[config.mk]
export PLATFORM = asap7
export DESIGN_NAME = load_align_unit
export DESIGN_NICKNAME = d
export VERILOG_FILES = /design/src/rtl/load_align_unit.sv
export SDC_FILE = /design/constraint.sdc
export NUM_CORES = 1
export LEC_CHECK = 0
export BUFFER_PORTS_ARGS = -buffer_cell BUFx2_ASAP7_75t_R
export CELL_PAD_IN_SITES_DETAIL_PLACEMENT = 1
export CELL_PAD_IN_SITES_GLOBAL_PLACEMENT = 2
export CORE_MARGIN = 2
export CORE_UTILIZATION = 39
export CORNER = BC
export DETAILED_ROUTE_END_ITERATION = 8
export PLACE_DENSITY = 0.95
export SLEW_MARGIN = 20
export SYNTH_ARGS = -nofsm -noshare
export SYNTH_HDL_FRONTEND = slang
export SYNTH_SLANG_ARGS = --single-unit
[constraint.sdc]
# times in ps, capacitances in fF
create_clock -name clk -period 340 [get_ports clk]
set_input_delay 34 -clock clk [delete_from_list [all_inputs] [get_ports clk]]
set_output_delay 34 -clock clk [all_outputs]
set_load 2 [all_outputs]
[src/rtl/load_align_unit.sv]
// load_align_unit: sequential load path on the read side of the data memory.
// Issues one or two word reads per load, then extracts, merges and extends
// the addressed bytes and returns a tagged one-cycle response.
module load_align_unit #(
  parameter int ADDR_WIDTH = 12
) (
  input  logic                  clk,
  input  logic                  rst,
  input  logic                  req_valid,
  output logic                  req_ready,
  input  logic [31:0]           req_addr,
  input  logic [2:0]            load_select,
  input  logic [4:0]            req_rd,
  output logic                  dm_rd,
  output logic [ADDR_WIDTH-1:0] dm_addr,
  input  logic [31:0]           dm_rdata,
  output logic                  resp_valid,
  output logic [31:0]           resp_data,
  output logic [4:0]            resp_rd,
  output logic                  resp_err
);

  typedef enum logic [2:0] {
    IDLE = 3'd0,
    RD0  = 3'd1,
    CAP0 = 3'd2,
    RD1  = 3'd3,
    CAP1 = 3'd4,
    ERR  = 3'd5
  } state_t;

  state_t                  state_r, state_s;
  logic [1:0]              off_r, off_s;
  logic [2:0]              sel_r, sel_s;
  logic [4:0]              tag_r, tag_s;
  logic [31:0]             lo_r, lo_s;
  logic                    dm_rd_s;
  logic [ADDR_WIDTH-1:0]   dm_addr_s;
  logic                    resp_valid_s;
  logic                    resp_err_s;
  logic [31:0]             resp_data_s;
  logic [4:0]              resp_rd_s;
  logic                    cross_s;
  logic                    unused_addr_bits_s;

  // Only the word-address bits and the byte offset of req_addr are meaningful.
  assign unused_addr_bits_s = &{1'b0, req_addr[31:ADDR_WIDTH+2]};

  // lb/lh/lw and their unsigned forms; everything else is rejected.
  function automatic logic is_legal(input logic [2:0] sel);
    case (sel)
      3'b000, 3'b001, 3'b010, 3'b100, 3'b101: is_legal = 1'b1;
      default:                                is_legal = 1'b0;
    endcase
  endfunction

  // Shift {hi,lo} down to the addressed byte, then size and extend.
  function automatic logic [31:0] align_load(input logic [31:0] hi,
                                             input logic [31:0] lo,
                                             input logic [1:0]  off,
                                             input logic [2:0]  sel);
    logic [63:0] sh;
    sh = {hi, lo} >> {off, 3'b000};
    case (sel)
      3'b000:  align_load = {{24{sh[7]}}, sh[7:0]};
      3'b100:  align_load = {24'h000000, sh[7:0]};
      3'b001:  align_load = {{16{sh[15]}}, sh[15:0]};
      3'b101:  align_load = {16'h0000, sh[15:0]};
      default: align_load = sh[31:0];
    endcase
  endfunction

  assign req_ready = (state_r == IDLE);

  // A word needs a second read when the access runs past byte 3.
  assign cross_s = ((sel_r[1:0] == 2'b10) && (off_r != 2'b00)) ||
                   ((sel_r[1:0] == 2'b01) && (off_r == 2'b11));

  // Next-state and next-output logic for the load sequencer.
  always_comb begin
    state_s      = state_r;
    off_s        = off_r;
    sel_s        = sel_r;
    tag_s        = tag_r;
    lo_s         = lo_r;
    dm_rd_s      = 1'b0;
    dm_addr_s    = dm_addr;
    resp_valid_s = 1'b0;
    resp_err_s   = 1'b0;
    resp_data_s  = resp_data;
    resp_rd_s    = resp_rd;
    case (state_r)
      IDLE: begin
        if (req_valid) begin
          tag_s = req_rd;
          if (is_legal(load_select)) begin
            off_s     = req_addr[1:0];
            sel_s     = load_select;
            dm_rd_s   = 1'b1;
            dm_addr_s = req_addr[ADDR_WIDTH+1:2];
            state_s   = RD0;
          end else begin
            state_s = ERR;
          end
        end else begin
          state_s = IDLE;
        end
      end
      RD0: state_s = CAP0;
      CAP0: begin
        if (cross_s) begin
          lo_s      = dm_rdata;
          dm_rd_s   = 1'b1;
          dm_addr_s = dm_addr + {{(ADDR_WIDTH-1){1'b0}}, 1'b1};
          state_s   = RD1;
        end else begin
          resp_valid_s = 1'b1;
          resp_data_s  = align_load(32'h00000000, dm_rdata, off_r, sel_r);
          resp_rd_s    = tag_r;
          state_s      = IDLE;
        end
      end
      RD1: state_s = CAP1;
      CAP1: begin
        resp_valid_s = 1'b1;
        resp_data_s  = align_load(dm_rdata, lo_r, off_r, sel_r);
        resp_rd_s    = tag_r;
        state_s      = IDLE;
      end
      ERR: begin
        resp_valid_s = 1'b1;
        resp_err_s   = 1'b1;
        resp_data_s  = 32'h00000000;
        resp_rd_s    = tag_r;
        state_s      = IDLE;
      end
      default: state_s = IDLE;
    endcase
  end

  // State register; reset abandons any load in flight.
  always_ff @(posedge clk) begin
    if (rst) begin
      state_r <= IDLE;
    end else begin
      state_r <= state_s;
    end
  end

  // Request context, memory strobe and response registers.
  always_ff @(posedge clk) begin
    if (rst) begin
      off_r      <= 2'b00;
      sel_r      <= 3'b000;
      tag_r      <= 5'd0;
      lo_r       <= 32'h00000000;
      dm_rd      <= 1'b0;
      dm_addr    <= {ADDR_WIDTH{1'b0}};
      resp_valid <= 1'b0;
      resp_err   <= 1'b0;
      resp_data  <= 32'h00000000;
      resp_rd    <= 5'd0;
    end else begin
      off_r      <= off_s;
      sel_r      <= sel_s;
      tag_r      <= tag_s;
      lo_r       <= lo_s;
      dm_rd      <= dm_rd_s;
      dm_addr    <= dm_addr_s;
      resp_valid <= resp_valid_s;
      resp_err   <= resp_err_s;
      resp_data  <= resp_data_s;
      resp_rd    <= resp_rd_s;
    end
  end

endmodule

[asap7_excerpts/config.mk]
# From asap7/config.mk (excerpt)
# A value set with ?= is a default, which the design's own settings replace.
export DONT_USE_CELLS          = *x1p*_ASAP7* *xp*_ASAP7*
export DONT_USE_CELLS          += SDF* ICG*
export IO_PLACER_H             ?= M4
export IO_PLACER_V             ?= M5
export PLACE_DENSITY ?= 0.60
export MIN_ROUTING_LAYER       ?= M2
export MIN_CLK_ROUTING_LAYER   ?= M4
export MAX_ROUTING_LAYER       ?= M7
[asap7_excerpts/tech.lef]
# From asap7/lef/asap7_tech_1x_201209.lef (excerpt)
LAYER M2
  TYPE ROUTING ;
  DIRECTION HORIZONTAL ;
  WIDTH 0.018 ;
  PITCH 0.045 0.036 ;
END M2
LAYER M3
  TYPE ROUTING ;
  DIRECTION VERTICAL ;
  PITCH 0.036 ;
  WIDTH 0.018 ;
END M3
LAYER M4
  TYPE ROUTING ;
  DIRECTION HORIZONTAL ;
  PITCH 0.048 ;
  WIDTH 0.024 ;
END M4
LAYER M5
  TYPE ROUTING ;
  DIRECTION VERTICAL ;
  PITCH 0.048 ;
  WIDTH 0.024 ;
END M5
LAYER M6
  TYPE ROUTING ;
  DIRECTION HORIZONTAL ;
  PITCH 0.064 ;
  WIDTH 0.032 ;
END M6
LAYER M7
  TYPE ROUTING ;
  DIRECTION VERTICAL ;
  PITCH 0.064 ;
  WIDTH 0.032 ;
  TYPE ROUTING ;
  DIRECTION VERTICAL ;
END M7
# From asap7/lef/asap7sc7p5t_28_R_1x_220121a.lef (excerpt)
SITE asap7sc7p5t
  CLASS CORE ;
  SIZE 0.054 BY 0.270 ;
END asap7sc7p5t
[asap7_excerpts/setRC.tcl]
# From asap7/setRC.tcl (excerpt)
# kohm/um and fF/um, for estimates until the routed wires are extracted.
set_layer_rc -layer M2 -resistance 4.62311E-02 -capacitance 1.84542E-01
set_layer_rc -layer M3 -resistance 3.63251E-02 -capacitance 1.53955E-01
set_layer_rc -layer M4 -resistance 2.03083E-02 -capacitance 1.89434E-01
set_layer_rc -layer M5 -resistance 1.93005E-02 -capacitance 1.71593E-01
set_layer_rc -layer M6 -resistance 1.18619E-02 -capacitance 1.76146E-01
set_layer_rc -layer M7 -resistance 1.25311E-02 -capacitance 1.47030E-01
set_wire_rc -signal -resistance 3.23151E-02 -capacitance 1.73323E-01
set_wire_rc -clock -resistance 5.13971E-02 -capacitance 1.44549E-01
[asap7_excerpts/cells.lib]
/* An excerpt, not the whole library; the values are those that the flow read. Cells: for some kinds
   of gate, the type with the most instances after synthesis of run 1. It also covers part of the
   worst setup path after synthesis of run 1. Some of that path's arcs have their delay table, in
   full. Where several tables fit an arc's edges, the slowest sets its delay; tables that set no
   delay on this path are left out. Further tables are examples, with their first few index points
   only. All files have the units and conditions of the first. Everything else is left out. */
/* asap7/lib/NLDM/asap7sc7p5t_AO_RVT_FF_nldm_211120.lib.gz */
library (asap7sc7p5t_AO_RVT_FF_nldm_211120) {
  delay_model : table_lookup;
  capacitive_load_unit (1,ff);
  leakage_power_unit : "1pW";
  time_unit : "1ps";
  voltage_unit : "1V";
  nom_temperature : 0;
  nom_voltage : 0.77;
  operating_conditions (PVT_0P77V_0C) {
    process : 1;
    temperature : 0;
    voltage : 0.77;
  }
  lu_table_template (delay_template_7x7_x1) {
    variable_1 : input_net_transition;
    variable_2 : total_output_net_capacitance;
  }
  cell (AO221x1_ASAP7_75t_R) {
    area : 0.1458;
    pin (Y) {
      direction : output;
      function : "(A1 * A2) + (B1 * B2) + (C)";
      max_capacitance : 46.08;
      timing () {
        related_pin : "C";
        timing_sense : positive_unate;
        timing_type : combinational;
        when : "(A1 * !A2 * B1 * !B2)";
        cell_fall (delay_template_7x7_x1) {
          index_1 ("5, 10, 20, 40, 80, 160, 320");
          index_2 ("0.72, 1.44, 2.88, 5.76, 11.52, 23.04, 46.08");
          values ( \
            "20.9785, 23.5442, 27.8095, 35.2134, 48.896, 75.6456, 128.899", \
            "22.1031, 24.6781, 28.9409, 36.3468, 50.0355, 76.7738, 130.036", \
            "24.3661, 26.9338, 31.2034, 38.6154, 52.3054, 79.046, 132.306", \
            "28.2095, 30.8302, 35.1951, 42.6487, 56.3436, 83.0767, 136.345", \
            "34.0068, 36.7538, 41.2167, 48.8218, 62.7163, 89.6263, 142.861", \
            "42.6049, 45.5528, 50.1804, 57.9306, 71.8951, 98.8605, 152.445", \
            "55.3827, 58.6774, 63.7571, 71.9128, 86.1203, 113.055, 166.373" \
          );
        }
      }
    }
    pin (A1) {
      direction : input;
      capacitance : 0.524398;
    }
    pin (A2) {
      direction : input;
      capacitance : 0.490212;
    }
    pin (B1) {
      direction : input;
      capacitance : 0.570435;
    }
    pin (B2) {
      direction : input;
      capacitance : 0.537586;
    }
    pin (C) {
      direction : input;
      capacitance : 0.534412;
    }
  }
}
/* asap7/lib/NLDM/asap7sc7p5t_INVBUF_RVT_FF_nldm_220122.lib.gz */
library (asap7sc7p5t_INVBUF_RVT_FF_nldm_211120) {
  lu_table_template (delay_template_7x7_x1) {
    variable_1 : input_net_transition;
    variable_2 : total_output_net_capacitance;
  }
  cell (BUFx3_ASAP7_75t_R) {
    area : 0.08748;
    pin (Y) {
      direction : output;
      function : "A";
      max_capacitance : 92.16;
      timing () {
        related_pin : "A";
        timing_sense : positive_unate;
        timing_type : combinational;
        cell_fall (delay_template_7x7_x1) {
          index_1 ("5, 10, 20, 40, 80, 160, 320");
          index_2 ("1.44, 2.88, 5.76, 11.52, 23.04, 46.08, 92.16");
          values ( \
            "12.1753, 13.7857, 16.5021, 21.2998, 30.376, 48.2728, 83.9723", \
            "13.7892, 15.4008, 18.1104, 22.91, 31.9999, 49.9048, 85.5989", \
            "16.8735, 18.4813, 21.196, 26.0084, 35.091, 52.977, 88.6855", \
            "21.4569, 23.1935, 26.0286, 30.9357, 40.0614, 57.9568, 93.6266", \
            "27.9178, 29.7985, 32.795, 37.8172, 47.0131, 64.9496, 100.498", \
            "36.7644, 38.8452, 42.1467, 47.4446, 56.6964, 74.5096, 110.114", \
            "49.6091, 51.953, 55.6697, 61.3955, 71.0156, 88.8578, 124.479" \
          );
        }
      }
    }
    pin (A) {
      direction : input;
      capacitance : 0.693513;
    }
  }
  cell (INVx1_ASAP7_75t_R) {
    area : 0.04374;
    leakage_power () {
      value : 32.6162;
    }
    pin (Y) {
      direction : output;
      function : "!A";
      max_capacitance : 46.08;
    }
    pin (A) {
      direction : input;
      capacitance : 0.683716;
    }
  }
}
/* asap7/lib/NLDM/asap7sc7p5t_OA_RVT_FF_nldm_211120.lib.gz */
library (asap7sc7p5t_OA_RVT_FF_nldm_211120) {
  cell (OA211x2_ASAP7_75t_R) {
    area : 0.11664;
    leakage_power () {
      value : 109.87;
    }
    pin (Y) {
      direction : output;
      function : "(A1 * B * C) + (A2 * B * C)";
      max_capacitance : 92.16;
    }
    pin (A1) {
      direction : input;
      capacitance : 0.541166;
    }
    pin (A2) {
      direction : input;
      capacitance : 0.570419;
    }
    pin (B) {
      direction : input;
      capacitance : 0.437017;
    }
    pin (C) {
      direction : input;
      capacitance : 0.447261;
    }
  }
}
/* asap7/lib/NLDM/asap7sc7p5t_SIMPLE_RVT_FF_nldm_211120.lib.gz */
library (asap7sc7p5t_SIMPLE_RVT_FF_nldm_250407) {
  cell (NAND2x1_ASAP7_75t_R) {
    area : 0.08748;
    cell_leakage_power : 73.0228;
    leakage_power () {
      value : 73.0228;
    }
    pin (Y) {
      direction : output;
      function : "(!A) + (!B)";
      max_capacitance : 46.08;
    }
    pin (A) {
      direction : input;
      capacitance : 1.07898;
    }
    pin (B) {
      direction : input;
      capacitance : 1.08055;
    }
  }
}
/* asap7/lib/NLDM/asap7sc7p5t_SEQ_RVT_FF_nldm_220123.lib */
library (asap7sc7p5t_SEQ_RVT_FF_nldm_220123) {
  lu_table_template (delay_template_7x7) {
    variable_1 : input_net_transition;
    variable_2 : total_output_net_capacitance;
  }
  power_lut_template (passive_power_template_7x1) {
    variable_1 : input_transition_time;
  }
  cell (DFFHQNx1_ASAP7_75t_R) {
    area : 0.2916;
    leakage_power () {
      value : 150.698;
    }
    pin (QN) {
      direction : output;
      function : "IQN";
      max_capacitance : 46.08;
      timing () {
        related_pin : "CLK";
        timing_sense : non_unate;
        timing_type : rising_edge;
        cell_rise (delay_template_7x7) {
          index_1 ("5, 10, 20, 40, 80, 160, 320");
          index_2 ("0.72, 1.44, 2.88, 5.76, 11.52, 23.04, 46.08");
          values ( \
            "33.7549, 37.0862, 42.5329, 51.6495, 67.6078, 98.0141, 158.312", \
            "35.3278, 38.6193, 44.0722, 53.2093, 69.1807, 99.5755, 159.863", \
            "37.8917, 41.225, 46.6707, 55.7888, 71.7458, 102.15, 162.447", \
            "41.5975, 44.9369, 50.3807, 59.4977, 75.4545, 105.863, 166.15", \
            "46.4214, 49.7606, 55.2055, 64.3239, 80.2705, 110.691, 170.977", \
            "52.6827, 56.0193, 61.4665, 70.5944, 86.5556, 116.977, 177.287", \
            "60.1412, 63.481, 68.9239, 78.0464, 94.0076, 124.42, 184.711" \
          );
        }
      }
    }
    pin (CLK) {
      direction : input;
      capacitance : 0.52201;
      internal_power () {
        when : "(!D * !QN)";
        fall_power (passive_power_template_7x1) {
          index_1 ("5, 10");
          values ( \
            "0.729938, 0.724046" \
          );
        }
      }
    }
    pin (D) {
      direction : input;
      capacitance : 0.62135;
    }
    ff (IQN,IQNN) {
      clocked_on : "CLK";
      next_state : "!D";
    }
  }
}
The excerpt's cells in the synthesized netlist of run 1.
Instances and area: DFFHQNx1 (number 97, area 28.285 um^2); NAND2x1 (number 88, area 7.698 um^2); INVx1 (number 82, area 3.587 um^2); OA211x2 (number 81, area 9.448 um^2); AO221x1 (number 16, area 2.333 um^2); BUFx3 (number 4, area 0.350 um^2); types not in the excerpt (26) (number 388, area 39.585 um^2); total (number 756, area 91.285 um^2).

Slew, load and delay along the worst setup path after synthesis of run 1. OpenSTA, ideal clock, no wires.

Path kind: reg2reg. Clock arrival at the launching flip-flop: 0.0 ps.

Arc by arc: DFFHQNx1 (pins CLK->QN, edges rise->rise, input transition 0.0 ps, load 6.05 fF, cell delay 50.9 ps, arrival at the output 50.9 ps); NAND2x2 (pins A->Y, edges rise->fall, input transition 43.6 ps, load 2.32 fF, cell delay 10.5 ps, arrival at the output 61.4 ps); OR2x2 (pins B->Y, edges fall->fall, input transition 12.9 ps, load 1.33 fF, cell delay 18.4 ps, arrival at the output 79.8 ps); BUFx6f (pins A->Y, edges fall->fall, input transition 7.9 ps, load 6.15 fF, cell delay 14.5 ps, arrival at the output 94.2 ps); AO221x1 (pins C->Y, edges fall->fall, input transition 8.6 ps, load 0.69 fF, cell delay 21.7 ps, arrival at the output 115.9 ps); BUFx3 (pins A->Y, edges fall->fall, input transition 8.7 ps, load 6.94 fF, cell delay 18.7 ps, arrival at the output 134.6 ps); OAI21x1 (pins B->Y, edges fall->rise, input transition 14.6 ps, load 1.15 fF, cell delay 7.5 ps, arrival at the output 142.1 ps); BUFx2 (pins A->Y, edges rise->rise, input transition 19.3 ps, load 6.20 fF, cell delay 23.9 ps, arrival at the output 166.0 ps); BUFx3 (pins A->Y, edges rise->rise, input transition 21.4 ps, load 9.07 fF, cell delay 23.7 ps, arrival at the output 189.7 ps); OA21x2 (pins A1->Y, edges rise->rise, input transition 21.3 ps, load 0.62 fF, cell delay 18.9 ps, arrival at the output 208.6 ps).

Arrival time: 208.6 ps. Required time: 324.9 ps. Slack: 116.3 ps.

==> results of run 1 <==
## state kept, by name (all words and copies together) (netlist names)
signal      count
dm_rd           1
state_r         3
resp_data      32
resp_valid      1
dm_addr        12
lo_r           32
sel_r           3
resp_err        1
resp_rd         5
off_r           2
tag_r           5
## final cells by class
type | instances | area, um^2 | share of cell area [%]
well taps | 112 | 3.27 | 3.20
repair buffers | 133 | 10.1 | 9.86
clock inverters | 1 | 0.0729 | 0.0714
inverters | 82 | 3.59 | 3.51
multi-input cells | 512 | 54.3 | 53.2
clock buffers | 15 | 2.45 | 2.40
flip-flops and latches | 97 | 28.3 | 27.7
## cells by family (layout without fill, tap and decap cells)
logic type | Yosys count | count (layout) | synth area share [%]
compound gates | 304 | 304 | 39.2
buf+inv | 147 | 231 | 9.50
simple gates | 208 | 208 | 20.3
flops | 97 | 97 | 31.0
## cell usage after synthesis (2+ instances only)
library cell / instances
NOR2x1: 21
BUFx6f: 4
OA21x2: 27
BUFx2: 57
AOI21x1: 24
AND3x1: 21
NAND2x1: 88
AO32x1: 4
AOI221x1: 6
OR3x1: 10
OA33x2: 7
NAND2x2: 2
OA221x2: 2
AO221x1: 16
AO22x1: 12
AOI211x1: 15
OR4x1: 7
OR2x2: 9
OAI22x1: 5
AND4x1: 3
BUFx3: 4
OA22x2: 7
AO21x1: 81
INVx1: 82
OAI21x1: 14
OA211x2: 81
DFFHQNx1: 97
AND2x2: 46
## repair_timing
| item | 4_1_cts | 5_1_grt |
|---|---|---|
| hold endpoints to repair | 6 | 1 |
| hold buffers | 6 | 1 |
| setup endpoints to repair | 0 | 0 |
## worst max path at each step
stage                           from            end  depth (start not counted)
after floorplan           state_r[2]  resp_data[13]                          9
after global placement    state_r[0]    dm_addr[10]                          7
after detailed placement  state_r[0]    dm_addr[10]                          7
after CTS                 state_r[0]     dm_addr[5]                          7
after global routing      state_r[0]        lo_r[3]                          6
final                     state_r[0]       lo_r[27]                          6
## worst max-delay path: cells and delay by family (launching register included)
family	cells	cell delay [ps]
and+or+nand+nor	3	73
buffers and inverters	1	33
DFF	1	62
AOI/OAI and AO/OA	2	64
## per-stage QoR
| stage | setup WS [ps] | total power [mW] | utilization (%) | hold WS (ps) | area (um^2) |
|---|---|---|---|---|---|
| floorplan | 116 | 0.790 | - | 39.0 | 91.3 |
| global placement | 74.3 | 0.854 | 43.0 | 40.4 | 99.0 |
| detailed placement | 72.1 | 0.857 | 43.0 | 40.6 | 99.0 |
| CTS | 70.5 | 1.19 | 44.3 | 1.50 | 102 |
| global route | 62.8 | 1.22 | 44.3 | 0.108 | 102 |
| finish | 67.4 | 1.19 | 44.3 | 2.39 | 102 |
## metal layers
layer / GRT usage (%) / vias up / wire length [um]
M4: 2.15 / 80 / 219
M5: 2.90 / 0 / 113
M3: 13.3 / 370 / 1020
M2: 18.9 / 4040 / 1010
M6: 0 / 0 / 0
M7: 0 / - / 0
M1: - / 2838 / -
## where the power goes
group / total (mW) / internal, mW / switching (mW)
logic: 0.356 / 0.167 / 0.189
clock network: 0.346 / 0.193 / 0.153
registers: 0.486 / 0.466 / 0.0203
total: 1.19 / 0.826 / 0.363
==> results.json, run 1 <==
{
  "status": "finished clean",
  "synth_top_area_share_pct": 31.0,
  "rsz0062_at_grt": "no",
  "cp-start-kind": "register",
  "critPathCaptureType": "register",
  "final_nets": 910,
  "port_buffers": 109,
  "synth_nets": 831,
  "cp.arrival_ps": 315,
  "max_slew_margin_pct": 56.6,
  "synth_sequential_area_ratio_pct": 31.0,
  "dieArea_um2": 372,
  "ys_ff_latch": 97,
  "setup_viol": 0,
  "hold_class": "input port to register",
  "wl_per_cell_um": 2.48,
  "grt_pass1_wl_mm": 3.61,
  "hold_end": "lo_r[21]",
  "holdPathStages": 2,
  "final_common_cell": "BUFx2",
  "grt_start_max_net_pins": 80,
  "fp.coreArea_um2": 230,
  "gp_congestion": 0.561,
  "syn-cell-area_um2": 91.3,
  "cts_sinks": 97,
  "power.leakage_nw": 63.1,
  "irDropWorstVdd_mv": 2.51,
  "antenna_cells": 0,
  "max_cap_viol_count": 0,
  "setup_tns_ps": 0,
  "required_ps": 382,
  "vias": 7328,
  "synth_cells": 756,
  "crit_chain": "NAND2x2 > OR2x2 > AO221x2 > BUFx3 > NAND2x1 > OA211x2",
  "hold_viol": 0,
  "fin_skew_ps": 4.34,
  "areaGrowthSynthToFinish_pct": 11.8,
  "critPathMaxFanout": 42,
  "ctsHtreeMaxLevel": 3,
  "fin_crit_ps": 273,
  "drv_slew": 0,
  "vias_per_cell": 7.70,
  "cpPeakStageDelay_ps": 62,
  "start_util_pct": 39.6,
  "cts_setup_buffers": 0,
  "final_cell_mix": "BUFx2 (117), DFFHQNx1 (96), NAND2x1 (88), INVx1 (82)",
  "min_from": "dm_rdata[21]",
  "r2r_cells": 6,
  "async_flop_share_pct": 0,
  "drc": 0,
  "yosys-top-cells-area": "DFFHQNx1 (31%), OA211x2 (10%), NAND2x1 (8.4%)",
  "drive_gt1_share_pct": 39.8,
  "clock.fmax_mhz": 3670,
  "path_clk_slew_ps": 23,
  "fp-row-count": 56,
  "ios": 128,
  "globalRouteOverflowTotal": 0,
  "powerDensity_nw_per_um2": 11600,
  "first_pass_iters": 5,
  "grt_pass1_vias": 6629,
  "ys_warn_count": 1,
  "clock_latency_ps": 51,
  "numCtsBuffers": 9,
  "yosysTopAreaCell": "DFFHQNx1",
  "crit_slowest_cell": "DFFHQNx1",
  "grt_usage_pct": 7.57,
  "die_h_um": 19.3,
  "clockRootBuffer": "BUFx4",
  "r2r-start": "state_r[0]",
  "timing.final.crit_share_pct": 80.2,
  "avgSynthCellArea_um2": 0.121,
  "timing.rr.end": "lo_r[27]",
  "critical_path_class": "register to register",
  "fill_cells": 1558,
  "dpl.cell_count": 929,
  "worstMarginPinSlew_ps": 139,
  "postRouteAntennaNets": 0,
  "cts_buffer_depth": 2,
  "die_w_um": 19.3,
  "rrSetupSlack_ps": 67,
  "postRouteWirelength_mm": 2.36,
  "final_cell_count_no_fill": 952,
  "cts_tree": "built",
  "synthFlopType": "DFFHQNx1",
  "drtIter0Drc": 265,
  "dpl.hpwl_mm": 1.78,
  "ys_types": 32,
  "cts_resized": 0
}
(Power assumes the default switching activity.)
==> run 2, diff against run 1 <==
Settings changed: CORE_UTILIZATION 39 to 33, PLACE_DENSITY 0.95 to 0.87.
Clock period 340 ps to 240 ps, I/O delays scaled along.
==> results.json, run 2 (synthesized netlist as in run 1, its figures left out) <==
{
  "rrSetupSlack_ps": -2,
  "critPathMaxFanout": 71,
  "vias_per_cell": 7.19,
  "antenna_cells": 0,
  "grt_start_max_net_pins": 72,
  "wl_m2_mm": 1.12,
  "dieArea_um2": 426,
  "path_clk_slew_ps": 23,
  "powerDensity_nw_per_um2": 15800,
  "required_ps": 278,
  "r2r_cells": 7,
  "critical_path_class": "register to register",
  "rsz0062_at_grt": "yes",
  "fin_crit_ps": 242,
  "max_slew_margin_pct": 68.3,
  "fp.coreArea_um2": 273,
  "cts_buffer_depth": 2,
  "clock_latency_ps": 52,
  "critPathMostFrequentCell": "AO21x1",
  "postLayoutCoreUtil_pct": 39.9,
  "m3_length_mm": 1.07,
  "setup_viol": 2,
  "max_cap_viol_count": 0,
  "die_h_um": 20.6,
  "final_nets": 985,
  "violations": "setup timing",
  "irDropWorstVdd_mv": 5.30,
  "setup_tns_ps": -3.45,
  "wl_per_cell_um": 2.37,
  "timing.rr.end": "resp_data[11]",
  "die_w_um": 20.6,
  "hold_class": "input port to register",
  "clock.fmax_mhz": 4120,
  "vias": 7457,
  "cpPeakStageDelay_ps": 53,
  "wl_m4_um": 168,
  "cts_tree": "built",
  "clockRootBuffer": "BUFx4",
  "r2r-start": "off_r[0]",
  "first_pass_iters": 4,
  "fp-row-count": 61,
  "total_power_mw": 1.72,
  "crit_chain": "BUFx24 > AND2x2 > AO21x1 > OA22x2 > AO21x1 > OA211x2 > AOI211x1",
  "gp_congestion": 0.564,
  "port_buffers": 109,
  "cp-start-kind": "register",
  "grt_pass1_wl_mm": 3.78,
  "cts_sinks": 97,
  "drtIter0Drc": 211,
  "postRouteAntennaNets": 0,
  "timing.final.ws_setup_ps": -2.43,
  "final_cell_mix": "BUFx2 (166), DFFHQNx1 (96), NAND2x1 (88)",
  "fill_cells": 1750,
  "status": "finished, violations left",
  "postRouteWirelength_mm": 2.45,
  "numCtsBuffers": 9,
  "cp.arrival_ps": 281,
  "crit_slowest_cell": "DFFHQNx2",
  "drive_gt1_share_pct": 44.8,
  "ctsHtreeMaxLevel": 3,
  "critPathCaptureType": "register",
  "areaGrowthSynthToFinish_pct": 19.3,
  "worstMarginPinSlew_ps": 101,
  "final_common_cell": "BUFx2",
  "top_regs": "lo_r: 32 flops, resp_data: 32 flops, dm_addr: 12 flops",
  "endpoint": "resp_data[11]",
  "drc": 0,
  "grt_pass1_vias": 7034,
  "timing.final.crit_share_pct": 101,
  "hold_viol": 0,
  "globalRouteOverflowTotal": 0,
  "fin_skew_ps": 3.59,
  "power.leakage_nw": 69.6,
  "ios": 128,
  "drv_slew": 0,
  "startpoint": "off_r[0]",
  "dpl.hpwl_mm": 1.90,
  "grt_usage_pct": 6.84,
  "start_util_pct": 33.4
}
## run 2: cell types whose count changed in the layout (fill, tap and decap cells not counted), sizes merged
cell,previous run,this run
BUF,148,222
INV,83,84
## run 2: power by group
part / switching (mW) / total, mW / internal, mW
Combinational: 0.284 / 0.553 / 0.269
Clock: 0.228 / 0.484 / 0.256
Sequential: 0.0236 / 0.683 / 0.659
## run 2: critical path: cells and delay by family (launching register included)
family / cells / cell delay, ps
compound gates: 5 / 85
buf+inv: 1 / 26
flops: 1 / 53
simple gates: 1 / 34
## run 2: cell type report
| class | count | area, um^2 | area share [%] |
|---|---|---|---|
| multi-input combinational | 512 | 54.3 | 49.9 |
| sequential | 97 | 28.3 | 26.0 |
| timing repair buffer | 208 | 16.7 | 15.3 |
| inverter | 82 | 3.60 | 3.31 |
| tap | 122 | 3.56 | 3.27 |
| clock buffer | 14 | 2.26 | 2.07 |
| clock inverter | 2 | 0.233 | 0.214 |
## run 2: per-layer routing
metal | track usage, % | part of all wire, % | vias up
M7 | 0 | 0 | -
M6 | 0 | 0 | 0
M5 | 2.46 | 4.2 | 2
M4 | 1.70 | 6.8 | 81
M3 | 12.0 | 43 | 325
M2 | 17.4 | 45 | 4061
M1 | - | - | 2988
## run 2: worst min-delay path by stage
stage | startpoint | end | cells past startpoint
after floorplan | load_select[2] | sel_r[2] | 3
after global placement | resp_data[0] | resp_data[0] | 1
after detailed placement | resp_data[9] | resp_data[9] | 1
after CTS | req_rd[0] | tag_r[0] | 3
after global routing | req_addr[0] | off_r[0] | 3
final | dm_rdata[14] | lo_r[14] | 3
## run 2: what timing repair did
action / CTS / global route
setup buffers: 0 / 1
hold buffers: 53 / 4
endpoints found under the setup margin: 0 / 14
endpoints found under the hold margin: 50 / 4
gates resized for setup: 0 / 1
## run 2: stage by stage
stage | hold slack, ps | area (um^2) | std cells | setup WS [ps]
finish | 5.19 | 109 | 1037 | -2.43
global route | 0.396 | 109 | 1037 | -1.01
detailed placement | 40.3 | 102 | 963 | 14.8
floorplan | 35.0 | 91.3 | 756 | 16.3
global placement | 40.4 | 102 | 963 | 16.0
CTS | 0.00638 | 109 | 1032 | 7.30
==> run 3, diff against run 2 <==
Settings changed: CORE_MARGIN 2 to 1.
==> results.json, run 3 (synthesized netlist as in run 1, its figures left out) <==
{
  "max_cap_viol_count": 0,
  "drive_gt1_share_pct": 44.4,
  "timing.final.crit_share_pct": 98.3,
  "worstMarginPinSlew_ps": 162,
  "first_pass_iters": 4,
  "cts_sinks": 97,
  "port_buffers": 109,
  "fin_skew_ps": 4.12,
  "swShare_pct": 30.3,
  "cts_setup_buffers": 0,
  "total_power_mw": 1.72,
  "endpoint": "lo_r[24]",
  "grt_start_max_net_pins": 65,
  "irDropWorstVdd_mv": 5.12,
  "powerDensity_nw_per_um2": 15900,
  "critPathMaxFanout": 64,
  "crit_slowest_cell": "DFFHQNx1",
  "ctsHtreeMaxLevel": 3,
  "gp_congestion": 0.558,
  "fp-row-count": 61,
  "power.switching_mw": 0.522,
  "crit_chain": "INVx1 > BUFx3 > NAND2x1 > AO221x2 > BUFx6f > NAND2x1 > OA211x2",
  "fp.coreArea_um2": 273,
  "vias_per_cell": 7.22,
  "p_int_mw": 1.20,
  "critical_path_class": "register to register",
  "setup_tns_ps": 0,
  "grt.m4_usage_pct": 1.77,
  "critPathMostFrequentCell": "NAND2x1",
  "grt_usage_pct": 7.95,
  "start_util_pct": 33.4,
  "r2r-start": "sel_r[1]",
  "grt_pass1_vias": 6997,
  "clock_latency_ps": 51,
  "postRouteAntennaNets": 0,
  "rsz0062_at_grt": "no",
  "ios": 128,
  "clock_power_share_pct": 28.4,
  "clock.fmax_mhz": 4240,
  "final_cell_mix": "BUFx2 (164), DFFHQNx1 (96), NAND2x1 (88)",
  "seqPwrFrac_pct": 39.7,
  "cp.arrival_ps": 277,
  "dpl.hpwl_mm": 1.72,
  "startpoint": "sel_r[1]",
  "drtIter0Drc": 183,
  "rrSetupSlack_ps": 4,
  "postRouteWirelength_mm": 2.30,
  "m2_usage_pct": 20.5,
  "clockRootBuffer": "BUFx4",
  "required_ps": 281,
  "grt_pass1_wl_mm": 3.57,
  "fin_crit_ps": 236,
  "use_m3_pct": 14.5,
  "die_w_um": 18.6,
  "status": "finished clean",
  "cts_buffer_depth": 2,
  "max_slew_margin_pct": 49.3,
  "cp-start-kind": "register",
  "power.leakage_nw": 68.8,
  "postLayoutCoreUtil_pct": 39.7,
  "areaGrowthSynthToFinish_pct": 18.8,
  "setup_viol": 0,
  "wl_per_cell_um": 2.23,
  "numCtsBuffers": 9,
  "hold_viol": 0,
  "dieArea_um2": 347,
  "die_h_um": 18.6,
  "top_regs": "lo_r: 32 flops, resp_data: 32 flops, dm_addr: 12 flops",
  "critPathCaptureType": "register",
  "drc": 0,
  "final_nets": 979,
  "cpPeakStageDelay_ps": 41,
  "combPwrFrac_pct": 31.8,
  "r2r_cells": 7,
  "antenna_cells": 0,
  "busiest_layer": "M2",
  "hold_class": "input port to register",
  "drv_slew": 0,
  "final_common_cell": "BUFx2",
  "globalRouteOverflowTotal": 0,
  "cts_tree": "built",
  "path_clk_slew_ps": 24,
  "timing.rr.end": "lo_r[24]",
  "vias": 7445
}
-- run 3: changes by cell type in the layout (fill, tap and decap cells not counted), sizes merged --
cell  previous run  this run
BUF            222       217
INV             84        83
-- run 3: how the worst min path moves through the flow --
stage / start / endpoint / slack, ps / cells after the start
after detailed placement: resp_data[0] / resp_data[0] / 40 / 1
final: load_select[1] / state_r[2] / 3 / 3
after floorplan: load_select[2] / sel_r[2] / 35 / 3
after CTS: req_rd[2] / tag_r[2] / 0.7 / 3
after global routing: load_select[1] / state_r[2] / 0.2 / 3
after global placement: resp_data[8] / resp_data[8] / 40 / 1
-- run 3: layout make-up --
class | count | area [um^2]
fillers | 1752 | 165
multi-input cells | 512 | 54.3
flip-flops and latches | 97 | 28.3
repair buffers | 202 | 16.1
inverters | 82 | 3.60
well taps | 122 | 3.56
clock buffers | 15 | 2.45
clock inverters | 1 | 0.0729
-- run 3: repair_timing --
item / in CTS / in global routing
hold buffers: 50 / 4
setup endpoints to repair: 0 / 1
gates resized for setup: 0 / 1
endpoints found under the hold margin: 49 / 4
-- run 3: worst max-delay path, delay by kind of cell, from the launching register on --
family | cells | cell delay, ps
AO/OA/AOI/OAI | 2 | 53
AND/OR/NAND/NOR | 2 | 33
flip-flops | 1 | 41
buffers and inverters | 3 | 51
-- run 3: per-stage QoR --
step	instance area, um^2	instances	hold slack [ps]	worst slack (ps)
finish	108	1031	2.76	4.05
global route	108	1031	0.212	1.99
CTS	108	1027	0.742	8.51
detailed placement	102	961	40.4	15.7
global placement	102	961	40.4	15.4
floorplan	91.3	756	35.0	16.3
-- run 3: routing by layer --
metal,routed length [um],vias up
M1,-,2976
M2,1040,4077
M3,1040,316
M4,150,76
M5,77,0
M6,0,0
M7,0,-
-- run 3: power groups by stage --
stage	Sequential (mW)	Combinational [mW]	Clock (mW)
after detailed placement	0.708	0.527	0
final	0.683	0.548	0.489
after CTS	0.684	0.546	0.492
after floorplan	0.704	0.415	0
after global routing	0.685	0.573	0.509
after global placement	0.708	0.523	0
